==> src/rtl/iiitb_fifo_uart_tx_pkg.sv <==
// Shared types and constants for the FIFO-fed UART transmitter.
// The PARITY state is only reachable when IIITB_UART_TX_PARITY_EN is defined.
package iiitb_uart_pkg;

    typedef enum logic [2:0] {
        IDLE   = 3'd0,
        POP    = 3'd1,
        LOAD   = 3'd2,
        START  = 3'd3,
        DATA   = 3'd4,
        PARITY = 3'd5,
        STOP   = 3'd6
    } uart_state_e;

    localparam int   DEFAULT_DATA_WIDTH   = 8;
    localparam int   DEFAULT_CLKS_PER_BIT = 16;
    localparam logic LINE_IDLE            = 1'b1;

endpackage

==> src/rtl/iiitb_fifo_uart_tx_if.sv <==
// FIFO read side plus serial line bundle; the tx block takes the slave view,
// whoever feeds the FIFO and watches the pin takes the master view.
interface iiitb_fifo_uart_tx_if #(
    parameter int DATA_WIDTH = 8
);
    logic                  tx_Enable;
    logic                  sig_Empty;
    logic [DATA_WIDTH-1:0] buffer_Output;
    logic                  read_Enable;
    logic                  tx_Serial;
    logic                  tx_Busy;
    logic                  tx_Done;

    modport master (
        output tx_Enable,
        output sig_Empty,
        output buffer_Output,
        input  read_Enable,
        input  tx_Serial,
        input  tx_Busy,
        input  tx_Done
    );

    modport slave (
        input  tx_Enable,
        input  sig_Empty,
        input  buffer_Output,
        output read_Enable,
        output tx_Serial,
        output tx_Busy,
        output tx_Done
    );
endinterface

==> src/rtl/iiitb_fifo_uart_tx_baud_tick.sv <==
// Bit-period counter: tick marks the last cycle of a bit, tick_pre the cycle before it.
// Counts 0..CLKS_PER_BIT-1 and wraps; clear forces the next count to zero.
module iiitb_baud_tick
    import iiitb_uart_pkg::*;
#(
    parameter int CLKS_PER_BIT = DEFAULT_CLKS_PER_BIT
) (
    input  logic clock,
    input  logic reset,
    input  logic clear,
    output logic tick,
    output logic tick_pre
);
    localparam int CW = (CLKS_PER_BIT > 1) ? $clog2(CLKS_PER_BIT) : 1;
    localparam logic [CW-1:0] LAST = CW'(CLKS_PER_BIT - 1);
    localparam logic [CW-1:0] PRE  = CW'(CLKS_PER_BIT - 2);

    logic [CW-1:0] cnt_q, cnt_d;

    always_ff @(posedge clock) begin
        if (reset) begin
            cnt_q <= '0;
        end else begin
            cnt_q <= cnt_d;
        end
    end

    always_comb begin
        cnt_d = cnt_q + CW'(1);
        if (clear || (cnt_q == LAST)) begin
            cnt_d = '0;
        end
    end

    assign tick     = (cnt_q == LAST);
    // Lets the parent register a pulse that lines up with the tick cycle.
    assign tick_pre = !clear && (cnt_q == PRE);

endmodule

==> src/rtl/iiitb_fifo_uart_tx.sv <==
// Pops one byte per frame from a FIFO and sends it as a UART 8N1 frame.
// Define IIITB_UART_TX_PARITY_EN to insert an even-parity bit before the stop bit.
//
// state  | meaning
// IDLE   | line high, waiting for tx_Enable && !sig_Empty
// POP    | one-cycle read_Enable strobe to the FIFO
// LOAD   | FIFO data valid, captured into the shift register
// START  | start bit (low)
// DATA   | payload bits, LSB first
// PARITY | even parity of the payload (optional)
// STOP   | stop bit (high), tx_Done on its last cycle
module iiitb_fifo_uart_tx
    import iiitb_uart_pkg::*;
#(
    parameter int DATA_WIDTH   = DEFAULT_DATA_WIDTH,
    parameter int CLKS_PER_BIT = DEFAULT_CLKS_PER_BIT
) (
    input  logic                 clock,
    input  logic                 reset,
    iiitb_fifo_uart_tx_if.slave  bus
);
    localparam int BW = (DATA_WIDTH > 1) ? $clog2(DATA_WIDTH) : 1;
    localparam logic [BW-1:0] LAST_BIT = BW'(DATA_WIDTH - 1);

    uart_state_e           state_q, state_d;
    logic [BW-1:0]         bit_cnt_q, bit_cnt_d;
    logic [DATA_WIDTH-1:0] shift_q, shift_d;
    logic                  read_enable_q, read_enable_d;
    logic                  tx_serial_q, tx_serial_d;
    logic                  tx_busy_q, tx_busy_d;
    logic                  tx_done_q, tx_done_d;
    logic                  baud_clear, baud_tick, baud_tick_pre;
`ifdef IIITB_UART_TX_PARITY_EN
    logic                  parity_q, parity_d;
`endif

    iiitb_baud_tick #(
        .CLKS_PER_BIT (CLKS_PER_BIT)
    ) u_baud_tick (
        .clock    (clock),
        .reset    (reset),
        .clear    (baud_clear),
        .tick     (baud_tick),
        .tick_pre (baud_tick_pre)
    );

    // Bit timing restarts exactly at the start bit, whatever the free-running count was.
    assign baud_clear = (state_d == START) && (state_q != START);

    always_ff @(posedge clock) begin
        if (reset) begin
            state_q       <= IDLE;
            bit_cnt_q     <= '0;
            shift_q       <= '0;
            read_enable_q <= 1'b0;
            tx_serial_q   <= LINE_IDLE;
            tx_busy_q     <= 1'b0;
            tx_done_q     <= 1'b0;
`ifdef IIITB_UART_TX_PARITY_EN
            parity_q      <= 1'b0;
`endif
        end else begin
            state_q       <= state_d;
            bit_cnt_q     <= bit_cnt_d;
            shift_q       <= shift_d;
            read_enable_q <= read_enable_d;
            tx_serial_q   <= tx_serial_d;
            tx_busy_q     <= tx_busy_d;
            tx_done_q     <= tx_done_d;
`ifdef IIITB_UART_TX_PARITY_EN
            parity_q      <= parity_d;
`endif
        end
    end

    always_comb begin
        state_d   = state_q;
        bit_cnt_d = bit_cnt_q;
        shift_d   = shift_q;
`ifdef IIITB_UART_TX_PARITY_EN
        parity_d  = parity_q;
`endif
        case (state_q)
            IDLE: begin
                if (bus.tx_Enable && !bus.sig_Empty) begin
                    state_d = POP;
                end
            end
            POP: begin
                state_d = LOAD;
            end
            LOAD: begin
                shift_d = bus.buffer_Output;
`ifdef IIITB_UART_TX_PARITY_EN
                parity_d = ^bus.buffer_Output;
`endif
                state_d = START;
            end
            START: begin
                if (baud_tick) begin
                    bit_cnt_d = '0;
                    state_d   = DATA;
                end
            end
            DATA: begin
                if (baud_tick) begin
                    if (bit_cnt_q == LAST_BIT) begin
`ifdef IIITB_UART_TX_PARITY_EN
                        state_d = PARITY;
`else
                        state_d = STOP;
`endif
                    end else begin
                        bit_cnt_d = bit_cnt_q + BW'(1);
                        shift_d   = shift_q >> 1;
                    end
                end
            end
`ifdef IIITB_UART_TX_PARITY_EN
            PARITY: begin
                if (baud_tick) begin
                    state_d = STOP;
                end
            end
`endif
            STOP: begin
                if (baud_tick) begin
                    state_d = IDLE;
                end
            end
            default: begin
                state_d = IDLE;
            end
        endcase
    end

    // Outputs are decoded from the next state so the registered pins line up with state_q.
    always_comb begin
        read_enable_d = (state_d == POP);
        tx_busy_d     = (state_d != IDLE);
        tx_done_d     = (state_d == STOP) && baud_tick_pre;
        case (state_d)
            START:   tx_serial_d = 1'b0;
            DATA:    tx_serial_d = shift_d[0];
`ifdef IIITB_UART_TX_PARITY_EN
            PARITY:  tx_serial_d = parity_d;
`endif
            default: tx_serial_d = LINE_IDLE;
        endcase
    end

    assign bus.read_Enable = read_enable_q;
    assign bus.tx_Serial   = tx_serial_q;
    assign bus.tx_Busy     = tx_busy_q;
    assign bus.tx_Done     = tx_done_q;

endmodule
==> src/flat_wrapper.sv <==
// flat-port wrapper written by rule: the top's interface ports become plain ports
module iiitb_fifo_uart_tx_flat import iiitb_uart_pkg::*;
#(
    parameter int DATA_WIDTH   = DEFAULT_DATA_WIDTH,
    parameter int CLKS_PER_BIT = DEFAULT_CLKS_PER_BIT
)
  (clock, reset, bus_tx_Enable, bus_sig_Empty, bus_buffer_Output, bus_read_Enable, bus_tx_Serial, bus_tx_Busy, bus_tx_Done);
  iiitb_fifo_uart_tx_if #(.DATA_WIDTH(DATA_WIDTH)) bus_i ();
  input  logic clock;
  input  logic reset;
  input wire logic [$bits(bus_i.tx_Enable)-1:0] bus_tx_Enable;
  input wire logic [$bits(bus_i.sig_Empty)-1:0] bus_sig_Empty;
  input wire logic [$bits(bus_i.buffer_Output)-1:0] bus_buffer_Output;
  output wire logic [$bits(bus_i.read_Enable)-1:0] bus_read_Enable;
  output wire logic [$bits(bus_i.tx_Serial)-1:0] bus_tx_Serial;
  output wire logic [$bits(bus_i.tx_Busy)-1:0] bus_tx_Busy;
  output wire logic [$bits(bus_i.tx_Done)-1:0] bus_tx_Done;
  assign bus_i.tx_Enable = bus_tx_Enable;
  assign bus_i.sig_Empty = bus_sig_Empty;
  assign bus_i.buffer_Output = bus_buffer_Output;
  assign bus_read_Enable = bus_i.read_Enable;
  assign bus_tx_Serial = bus_i.tx_Serial;
  assign bus_tx_Busy = bus_i.tx_Busy;
  assign bus_tx_Done = bus_i.tx_Done;
  iiitb_fifo_uart_tx #(.DATA_WIDTH(DATA_WIDTH), .CLKS_PER_BIT(CLKS_PER_BIT)) u_core (.clock(clock), .reset(reset), .bus(bus_i));
endmodule
==> config.mk <==
export PLATFORM = ihp-sg13g2
export DESIGN_NAME = iiitb_fifo_uart_tx_flat
export DESIGN_NICKNAME = d
export VERILOG_FILES = /design/src/rtl/iiitb_fifo_uart_tx_pkg.sv /design/src/rtl/iiitb_fifo_uart_tx_if.sv /design/src/rtl/iiitb_fifo_uart_tx_baud_tick.sv /design/src/rtl/iiitb_fifo_uart_tx.sv /design/src/flat_wrapper.sv
export SDC_FILE = /design/constraint.sdc
export NUM_CORES = 1
export LEC_CHECK = 0
export ABC_AREA = 0
export BUFFER_PORTS_ARGS = -buffer_cell sg13g2_buf_2
export CAP_MARGIN = 15
export CORE_MARGIN = 20
export CORE_UTILIZATION = 35
export CTS_CLUSTER_SIZE = 6
export DETAILED_ROUTE_END_ITERATION = 6
export GPL_ROUTABILITY_DRIVEN = 0
export GPL_TIMING_DRIVEN = 0
export SKIP_LAST_GASP = 1
export SLEW_MARGIN = 10
export SYNTH_ARGS = -nofsm -noshare
export SYNTH_HDL_FRONTEND = slang
export SYNTH_HIERARCHICAL = 1
export SYNTH_SLANG_ARGS = --single-unit
export TNS_END_PERCENT = 50
==> constraint.sdc <==
create_clock -name clock -period 3.4 [get_ports clock]
set_clock_uncertainty 0.2 [all_clocks]
set_input_delay 0 -clock clock [delete_from_list [all_inputs] [get_ports clock]]
set_output_delay 0 -clock clock [all_outputs]
set_load 0.01 [all_outputs]
==> flow_summary.toml, run 1 <==
[route]
viasPerCell = 5.24
detail_route.wl_per_cell_um = 19.1
drc = 0
wirelength_um = 3610
drt_iter0_drc = 55
first_pass_iters = 3
ant_nets = 0
vias = 990

[timing]
fin_crit_sh_pct = 52.2
setup_viol = 0
drv_fanout = 0
hold_ws_ns = 0.113
rsz0062_at_grt = "no"
worst_pin_slew_ns = 0.241
hold_viol_final = 0
slew_violations = 0
worst_slack_ns = 1.62
fin_tns_setup_ns = 0
fmax_mhz = 563
post-route-min-period_ns = 1.78
slew_headroom_pct = 90.4

[yosys]
ys_ff_latch = 22
ys_types = 32
ys_seq_area_share_pct = 50.1
synth-simple-area-share_pct = 34.1
synth_xor_area_share_pct = 2.02
synth-compound-area-share_pct = 7.08
syn-cell-area_um2 = 2150
netlist_instances = 133
synth_comb_area_leader = "simple AND/OR/NAND/NOR gates"
syn_avg_cell_area_um2 = 16.2
ys_warn_count = 5
synthMuxAreaShare_pct = 0

[worst_setup_path]
worstPathCellList = "buf_16, buf_1, nor2b_2, nand2b_2, buf_1, inv_1, nor2_1, and4_1, nand2_1, nor4_1"
end_kind = "flip-flop"
reg2reg_slack_ns = 1.62
reg2regPathDepth = 10
crit_start = "u_core/state_q[2]"
crit_path_frequent_cell = "buf_1"
reg2reg_to = "u_core/bus.tx_Done"
required_ns = 3.24
slowest_stage = "dfrbpq_1"
cpPeakStageDelay_ns = 0.24
arrival_ns = 1.62
crit_type = "flip-flop to flip-flop"
cp-start-kind = "flip-flop"
cp_max_fo = 8
worstReg2RegStart = "u_core/state_q[2]"

[clock_network]
numCtsBuffers = 5
cts_tree = "built"
clk_latency_ns = 0.19
clk_pin_slew_ns = 0.04
clock_tree.buffer_depth = 2
htreeDepth = 2
post-cts-setup-buffer-count = 0
cts_sinks = 22
cts_root_buffer = "buf_4"

[pwr]
power_frac_comb_pct = 8.4
p_per_area_nw_per_um2 = 195
power.switching_uw = 86.2
swShare_pct = 16.2
clkPwrFrac_pct = 21.4
p_seq_share_pct = 70.2
internal_power_uw = 444
max-vdd-ir-drop_v = 0.00117
leakagePower_nw = 211

[floorplan]
dieWidth_um = 118
tap_cells = 0
io-pin-count = 16
fp.dieH_um = 118
die_area_um2 = 14000
core.rowCount = 20
initial_core_util_pct = 36.4
core_area_um2 = 5910

[global_routing]
grt_first_pass_wirelength_um = 6060
grt_use_total_pct = 3.90
grt_max_degree = 9
grt_pass1_vias = 1026
grt_overflow = 0
antenna_found_initial = 0

[placement]
post-place-ws_ns = 1.64
dpl.hpwl_um = 2680
io_buffers = 15

[finish]
fillCellCount = 365
drive_above_1_share_pct = 16.4
syn_to_final_growth_pct = 26.3
num_antenna_cells = 0
layout.nets = 201

[hold_path]
hold_path_class = "flip-flop to flip-flop"
min_delay_path_depth = 2
hold_start = "u_core/shift_q[7]"
min_to = "u_core/shift_q[7]"

[job]
maxCapViolCount = 0

[outcome]
status = "complete, no violations"
==> cell families (layout without fill, tap and decap cells) <==
logic type / after synthesis / in the layout
compound gates: 15 / 15
xor+xnor: 3 / 3
buf+inv: 14 / 50
flops: 22 / 22
other cells: 2 / 22
simple gates: 77 / 77
==> power groups by stage <==
stage               registers, mW  clock network [mW]  logic, mW
floorplan                   0.376                   0     0.0238
finish                      0.372               0.114     0.0445
detailed placement          0.377                   0     0.0365
global route                0.373               0.128     0.0498
CTS                         0.372               0.120     0.0442
global placement            0.377                   0     0.0347
==> placed cells by master, fill, tap and decap left out, drive strengths merged, types with 6 or more instances in the layout <==
cell and instances:
nand2 18, dfrbpq 22, o21ai 7, inv 10
buf 29, nor3 7, nand3 18, nor2b 7
nor2 6, tiehi 22, dlygate4sd3 11
==> area by class of cell <==
type                       instances  area [um2]  area share, %
sequential                        22        1080           39.7
multi-input combinational         95         929           34.2
timing repair buffer              29         337           12.4
tie                               22         160           5.87
buffer                             6        87.1           3.20
clock buffer                       5        72.6           2.67
inverter                           8        43.5           1.60
clock inverter                     2        10.9          0.401
==> worst max-delay path, delay by kind of cell, from the launching register on <==
family	cells	cell delay (ns)
buf+inv	4	0.58
flops	1	0.24
simple gates	6	0.61
==> Yosys cell counts, drive strengths merged <==
cell    number  area, um2
xor2         2       29.0
nor4         2       32.7
a221oi       2       29.0
tiehi        2       14.5
a22oi        3       32.5
nand4        2       21.8
nor2b        7       67.1
o21ai        7       63.5
dfrbpq      22       1080
or2          3       27.2
nand3b       1       12.7
and3         2       25.4
nand3       18        163
nand2b       3       32.7
and2         4       36.3
xnor2        1       14.5
and4         3       45.4
nor2         6       47.2
nor3         7       78.0
nand2       18        131
buf          6       87.1
or3          1       12.7
a21oi        3       27.2
inv          8       43.5
==> flip-flops by register name, summed over array words and instances (netlist names) <==
name                      count
u_core/shift_q                8
u_core/u_baud_tick/cnt_q      4
u_core/bit_cnt_q              3
u_core/state_q                3
u_core/bus.read_Enable        1
u_core/bus.tx_Busy            1
u_core/bus.tx_Done            1
u_core/bus.tx_Serial          1
==> how the worst max path moves through the flow <==
stage	to	slack, ns	depth (start not counted)
5_1_grt	u_core/bus.tx_Done	1.49	10
2_1_floorplan	u_core/bit_cnt_q[2]	2.13	5
4_1_cts	u_core/bus.tx_Done	1.62	10
3_5_place_dp	u_core/bus.tx_Done	1.64	10
6_report	u_core/bus.tx_Done	1.62	10
3_3_place_gp	u_core/bit_cnt_q[2]	2.00	5
==> stage by stage <==
stage | utilization (%) | instances | total power, mW | instance area [um2]
5_1_grt | 46.0 | 189 | 0.551 | 2720
2_1_floorplan | - | 153 | 0.399 | 2300
3_3_place_gp | 41.1 | 168 | 0.411 | 2430
3_5_place_dp | 41.5 | 171 | 0.413 | 2450
6_report | 46.0 | 189 | 0.531 | 2720
4_1_cts | 46.0 | 189 | 0.536 | 2720
==> what timing repair did <==
item	CTS	global route
resized for setup	0	0
hold buffers	11	0
endpoints found under the hold margin	15	0
==> routing by layer <==
layer	up-vias	track usage [%]	wire, um
Metal1	560	-	-
Metal2	426	10.3	2110
Metal3	4	5.84	1470
Metal4	0	0	28
Metal5	-	0	0
No activity file was read; power rests on OpenSTA's default activity.
==> run 2, diff against run 1 <==
==> constraint.sdc (replaced) <==
create_clock -name clock -period 1.5 [get_ports clock]
set_clock_uncertainty 0.2 [all_clocks]
set_input_delay 0 -clock clock [delete_from_list [all_inputs] [get_ports clock]]
set_output_delay 0 -clock clock [all_outputs]
set_load 0.01 [all_outputs]
==> flow_summary.toml, run 2 (synthesized netlist as in run 1, its figures left out) <==
[finish]
layout.cells.non_filler = 191
regMostFlops = "u_core/shift_q"
layout.nets = 203
reg_top3 = "u_core/shift_q x8, u_core/u_baud_tick/cnt_q x4"
final_area_um2 = 2770
fin_util_pct = 46.7
drive_above_1_share_pct = 19.9
layout_commonest_cell = "tiehi"
largest_reg_flops = 8
mostFrequentLayoutCells = "tiehi, dfrbpq_1, buf_2, nand2_1, nand3_1"
syn_to_final_growth_pct = 28.5
num_antenna_cells = 0

[placement]
io_buffers = 15
place_area_um2 = 2450
dp.cells = 171
dpl.hpwl_um = 2680

[worst_setup_path]
cp-start-kind = "flip-flop"
end_kind = "flip-flop"
arrival_ns = 1.27
reg2regPathDepth = 10
crit_type = "flip-flop to flip-flop"
required_ns = 1.35
cp_max_fo = 8

[pwr]
leakagePower_nw = 209
internal_power_mw = 1.01
power_frac_comb_pct = 8.6
p_seq_share_pct = 70.0
clkPwrFrac_pct = 21.4
swShare_pct = 16.3
p_per_area_nw_per_um2 = 436
power.switching_uw = 197
max-vdd-ir-drop_v = 0.00233

[timing]
fin_crit_sh_pct = 94.6
fmax_mhz = 705
worst_pin_slew_ns = 0.240
post-route-min-period_ns = 1.42
setup_viol = 0
drv_fanout = 0
hold_viol_final = 0
slew_headroom_pct = 90.4
hold_ws_ns = 0.113
rsz0062_at_grt = "yes"
slew_violations = 0

[route]
wirelength_um = 3660
viasPerCell = 5.27
drt_iter0_drc = 29
metal4_length_um = 52
wl_metal2_um = 2120
wl_metal3_um = 1490
ant_nets = 0
first_pass_iters = 4
detail_route.wl_per_cell_um = 19.1
drc = 0
vias = 1006

[floorplan]
dieWidth_um = 118
core_area_um2 = 5910
fp.dieH_um = 118
initial_core_util_pct = 36.4
die_area_um2 = 14000
core.rowCount = 20
io-pin-count = 16
tap_cells = 0

[clock_network]
clock_tree.buffer_depth = 2
cts_tree = "built"
numCtsBuffers = 5
clk_pin_slew_ns = 0.04
cts_sinks = 22
clk_latency_ns = 0.19
cts_root_buffer = "buf_4"
htreeDepth = 2

[global_routing]
grt_overflow = 0
grt_pass1_vias = 1039
antenna_found_initial = 0
grt_first_pass_wirelength_um = 6110
grt_max_degree = 9
grt_use_total_pct = 3.93

[hold_path]
min_delay_path_depth = 2
hold_path_class = "flip-flop to flip-flop"

[outcome]
status = "complete, no violations"

[job]
maxCapViolCount = 0
## run 2: changes by cell type in the layout (fill, tap and decap cells not counted), sizes merged
cell  delta
buf      +2
## run 2: critical path, cell delays in order, from the launching register on
cell	delay, ns
dfrbpq_2	0.21
buf_16	0.08
buf_4	0.10
nor2b_2	0.04
nand2b_2	0.04
buf_4	0.11
inv_2	0.07
nor2_1	0.06
and4_1	0.17
nand2_1	0.08
nor4_2	0.12
## run 2: path summary, 6_finish.rpt
kind	startpoint	end	slack, ns
setup reg to reg	u_core/state_q[2]	u_core/bus.tx_Done	0.08
hold / removal	u_core/shift_q[7]	u_core/shift_q[7]	0.11
setup / recovery	u_core/state_q[2]	u_core/bus.tx_Done	0.08
hold reg to reg	u_core/shift_q[7]	u_core/shift_q[7]	0.11
## run 2: repair_timing
action	4_1_cts	5_1_grt
endpoints found under the hold margin	15	0
setup buffers	1	1
hold buffers	11	0
gates resized for setup	5	4
setup endpoints to repair	1	3
pin swaps	0	0
## run 2: per-stage QoR
step                      TNS [ns]  setup WS (ns)  power (mW)
after detailed placement    -0.258         -0.258       0.937
after floorplan                  0          0.229       0.905
after global placement           0         0.0950       0.932
final                            0         0.0815        1.21
after global routing      -0.00285       -0.00285        1.25
after CTS                        0         0.0363        1.22
## run 2: power groups by stage
stage	logic, mW	registers [mW]	clock network (mW)
after CTS	0.103	0.844	0.271
after global routing	0.117	0.846	0.291
after floorplan	0.0539	0.851	0
final	0.104	0.845	0.258
after global placement	0.0786	0.853	0
after detailed placement	0.0827	0.854	0
## run 2: area by class of cell
class | instances | area, um2
buffer | 6 | 87.1
clock buffer | 5 | 72.6
inverter | 8 | 45.4
sequential | 22 | 1080
clock inverter | 2 | 10.9
fill | 363 | 3150
timing repair buffer | 31 | 367
multi-input combinational | 95 | 943
tie | 22 | 160
## run 2: per-layer routing
layer   GRT usage, %  part of all wire [%]
Metal2          10.4                    58
Metal3          5.86                    41
Metal4             0                   1.4
Metal5             0                     0
==> run 3, diff against run 2 <==
--- a/config.mk
+++ b/config.mk
@@ -8,12 +8,14 @@
 export ABC_AREA = 0
 export BUFFER_PORTS_ARGS = -buffer_cell sg13g2_buf_2
 export CAP_MARGIN = 15
+export CORE_ASPECT_RATIO = 0.8
 export CORE_MARGIN = 20
 export CORE_UTILIZATION = 35
 export CTS_CLUSTER_SIZE = 6
 export DETAILED_ROUTE_END_ITERATION = 6
 export GPL_ROUTABILITY_DRIVEN = 0
 export GPL_TIMING_DRIVEN = 0
+export RECOVER_POWER = 50
 export SKIP_LAST_GASP = 1
 export SLEW_MARGIN = 10
 export SYNTH_ARGS = -nofsm -noshare
==> flow_summary.toml, run 3 (synthesized netlist as in run 1, its figures left out) <==
[finish]
syn_to_final_growth_pct = 27.2
reg_top3 = "u_core/shift_q x8, u_core/u_baud_tick/cnt_q x4"
largest_reg_flops = 8
regMostFlops = "u_core/shift_q"
mostFrequentLayoutCells = "tiehi, dfrbpq_1, nand2_1, nand3_1, buf_2"
drive_above_1_share_pct = 16.2
layout.nets = 203
num_antenna_cells = 0
layout_commonest_cell = "tiehi"
final_area_um2 = 2740

[placement]
place_area_um2 = 2450
io_buffers = 15
post-place-ws_ns = -0.252
dpl.hpwl_um = 2700

[route]
first_pass_iters = 4
wl_metal2_um = 1990
drc = 0
wl_metal3_um = 1610
ant_nets = 0
detail_route.wl_per_cell_um = 19.3
vias = 1057
metal4_length_um = 92
wirelength_um = 3690
viasPerCell = 5.53
drt_iter0_drc = 72

[floorplan]
io-pin-count = 16
fp.dieH_um = 110
core_area_um2 = 5610
initial_core_util_pct = 38.3
dieWidth_um = 128
tap_cells = 0
core.rowCount = 17
die_area_um2 = 14100

[hold_path]
hold_path_class = "flip-flop to flip-flop"
min_delay_path_depth = 2
min_to = "u_core/shift_q[7]"
hold_start = "u_core/shift_q[7]"

[clock_network]
clock_tree.buffer_depth = 2
clk_pin_slew_ns = 0.04
cts_sinks = 22
cts_tree = "built"
htreeDepth = 2
numCtsBuffers = 5
cts_root_buffer = "buf_4"
clk_latency_ns = 0.19

[worst_setup_path]
reg2reg_to = "u_core/bit_cnt_q[2]"
cpPeakStageDelay_ns = 0.27
arrival_ns = 1.27
crit_type = "flip-flop to flip-flop"
end_kind = "flip-flop"
worstReg2RegStart = "u_core/u_baud_tick/cnt_q[1]"
critical_path.top_delay_family = "simple AND/OR/NAND/NOR gates"
reg2regPathDepth = 5
slowest_stage = "and4_2"
reg2reg_slack_ns = 0.08
cp_max_fo = 8
worstPathCellList = "and4_2, and2_1, a22oi_1, or2_1, a221oi_1"
cp-start-kind = "flip-flop"
required_ns = 1.35
path_buf_inv = 0

[timing]
worst_slack_ns = 0.0822
slew_headroom_pct = 89.2
fin_tns_setup_ns = 0
rsz0062_at_grt = "yes"
post-route-min-period_ns = 1.42
fmax_mhz = 705
setup_viol = 0
drv_fanout = 0
worst_pin_slew_ns = 0.272
hold_viol_final = 0
slew_violations = 0
fin_crit_sh_pct = 94.5

[pwr]
max-vdd-ir-drop_v = 0.00429
p_per_area_nw_per_um2 = 440
leakagePower_nw = 192

[job]
maxCapViolCount = 0

[outcome]
status = "complete, no violations"

[global_routing]
grt_overflow = 0
grt_use_total_pct = 3.86
grt_first_pass_wirelength_um = 6180
grt_max_degree = 9
grt_pass1_vias = 1079
antenna_found_initial = 0
## run 3: final cells by class
| cell class | instances | area (um2) |
|---|---|---|
| plain buffers | 6 | 87.1 |
| clock buffers | 5 | 72.6 |
| clock inverters | 2 | 10.9 |
| fillers | 336 | 2880 |
| inverters | 8 | 49.0 |
| multi-input cells | 95 | 920 |
| flip-flops and latches | 22 | 1080 |
| tie cells | 22 | 160 |
| repair buffers | 31 | 359 |
## run 3: worst max path at each step
stage / cells after the start / slack, ns / startpoint / endpoint
3_5_place_dp: 10 / -0.25 / u_core/state_q[2] / u_core/bus.tx_Done
2_1_floorplan: 5 / 0.23 / u_core/u_baud_tick/cnt_q[1] / u_core/bit_cnt_q[2]
5_1_grt: 5 / -0.0004 / u_core/u_baud_tick/cnt_q[1] / u_core/bit_cnt_q[2]
6_report: 5 / 0.08 / u_core/u_baud_tick/cnt_q[1] / u_core/bit_cnt_q[2]
3_3_place_gp: 5 / 0.09 / u_core/u_baud_tick/cnt_q[1] / u_core/bit_cnt_q[2]
4_1_cts: 10 / 0.04 / u_core/state_q[2] / u_core/bus.tx_Done
## run 3: timing repair
action                     CTS  global route
pin swaps                    0             0
setup buffers                1             1
resized for setup            5             3
hold endpoints to repair    15             0
hold buffers                11             0
setup endpoints to repair    1             3
## run 3: layer usage
layer	up-vias	global-route usage [%]	part of all wire, %
Metal4	0	0	2.5
Metal1	566	-	-
Metal3	23	6.01	44
Metal5	-	0	0
Metal2	468	9.85	54
## run 3: tightest hold or removal path: cells and delay by family, from the launching register on
kind	cells	cell delay, ns
AO/OA/AOI/OAI	1	0.05
flip-flops	1	0.19
AND/OR/NAND/NOR	1	0.04
## run 3: metrics by stage
stage | hold WS (ns) | util (%) | power (mW) | cells
floorplan | -0.145 | - | 0.905 | 153
global placement | -0.0446 | 43.3 | 0.933 | 168
detailed placement | -0.0330 | 43.7 | 0.938 | 171
CTS | 0.119 | 48.8 | 1.22 | 190
global route | 0.132 | 48.8 | 1.25 | 191
finish | 0.119 | 48.8 | 1.20 | 191
## run 3: where the power goes
group	switching, mW	total, mW	internal [mW]
clock	0.130	0.257	0.127
sequential	0.0173	0.845	0.828
combinational	0.0495	0.103	0.0536
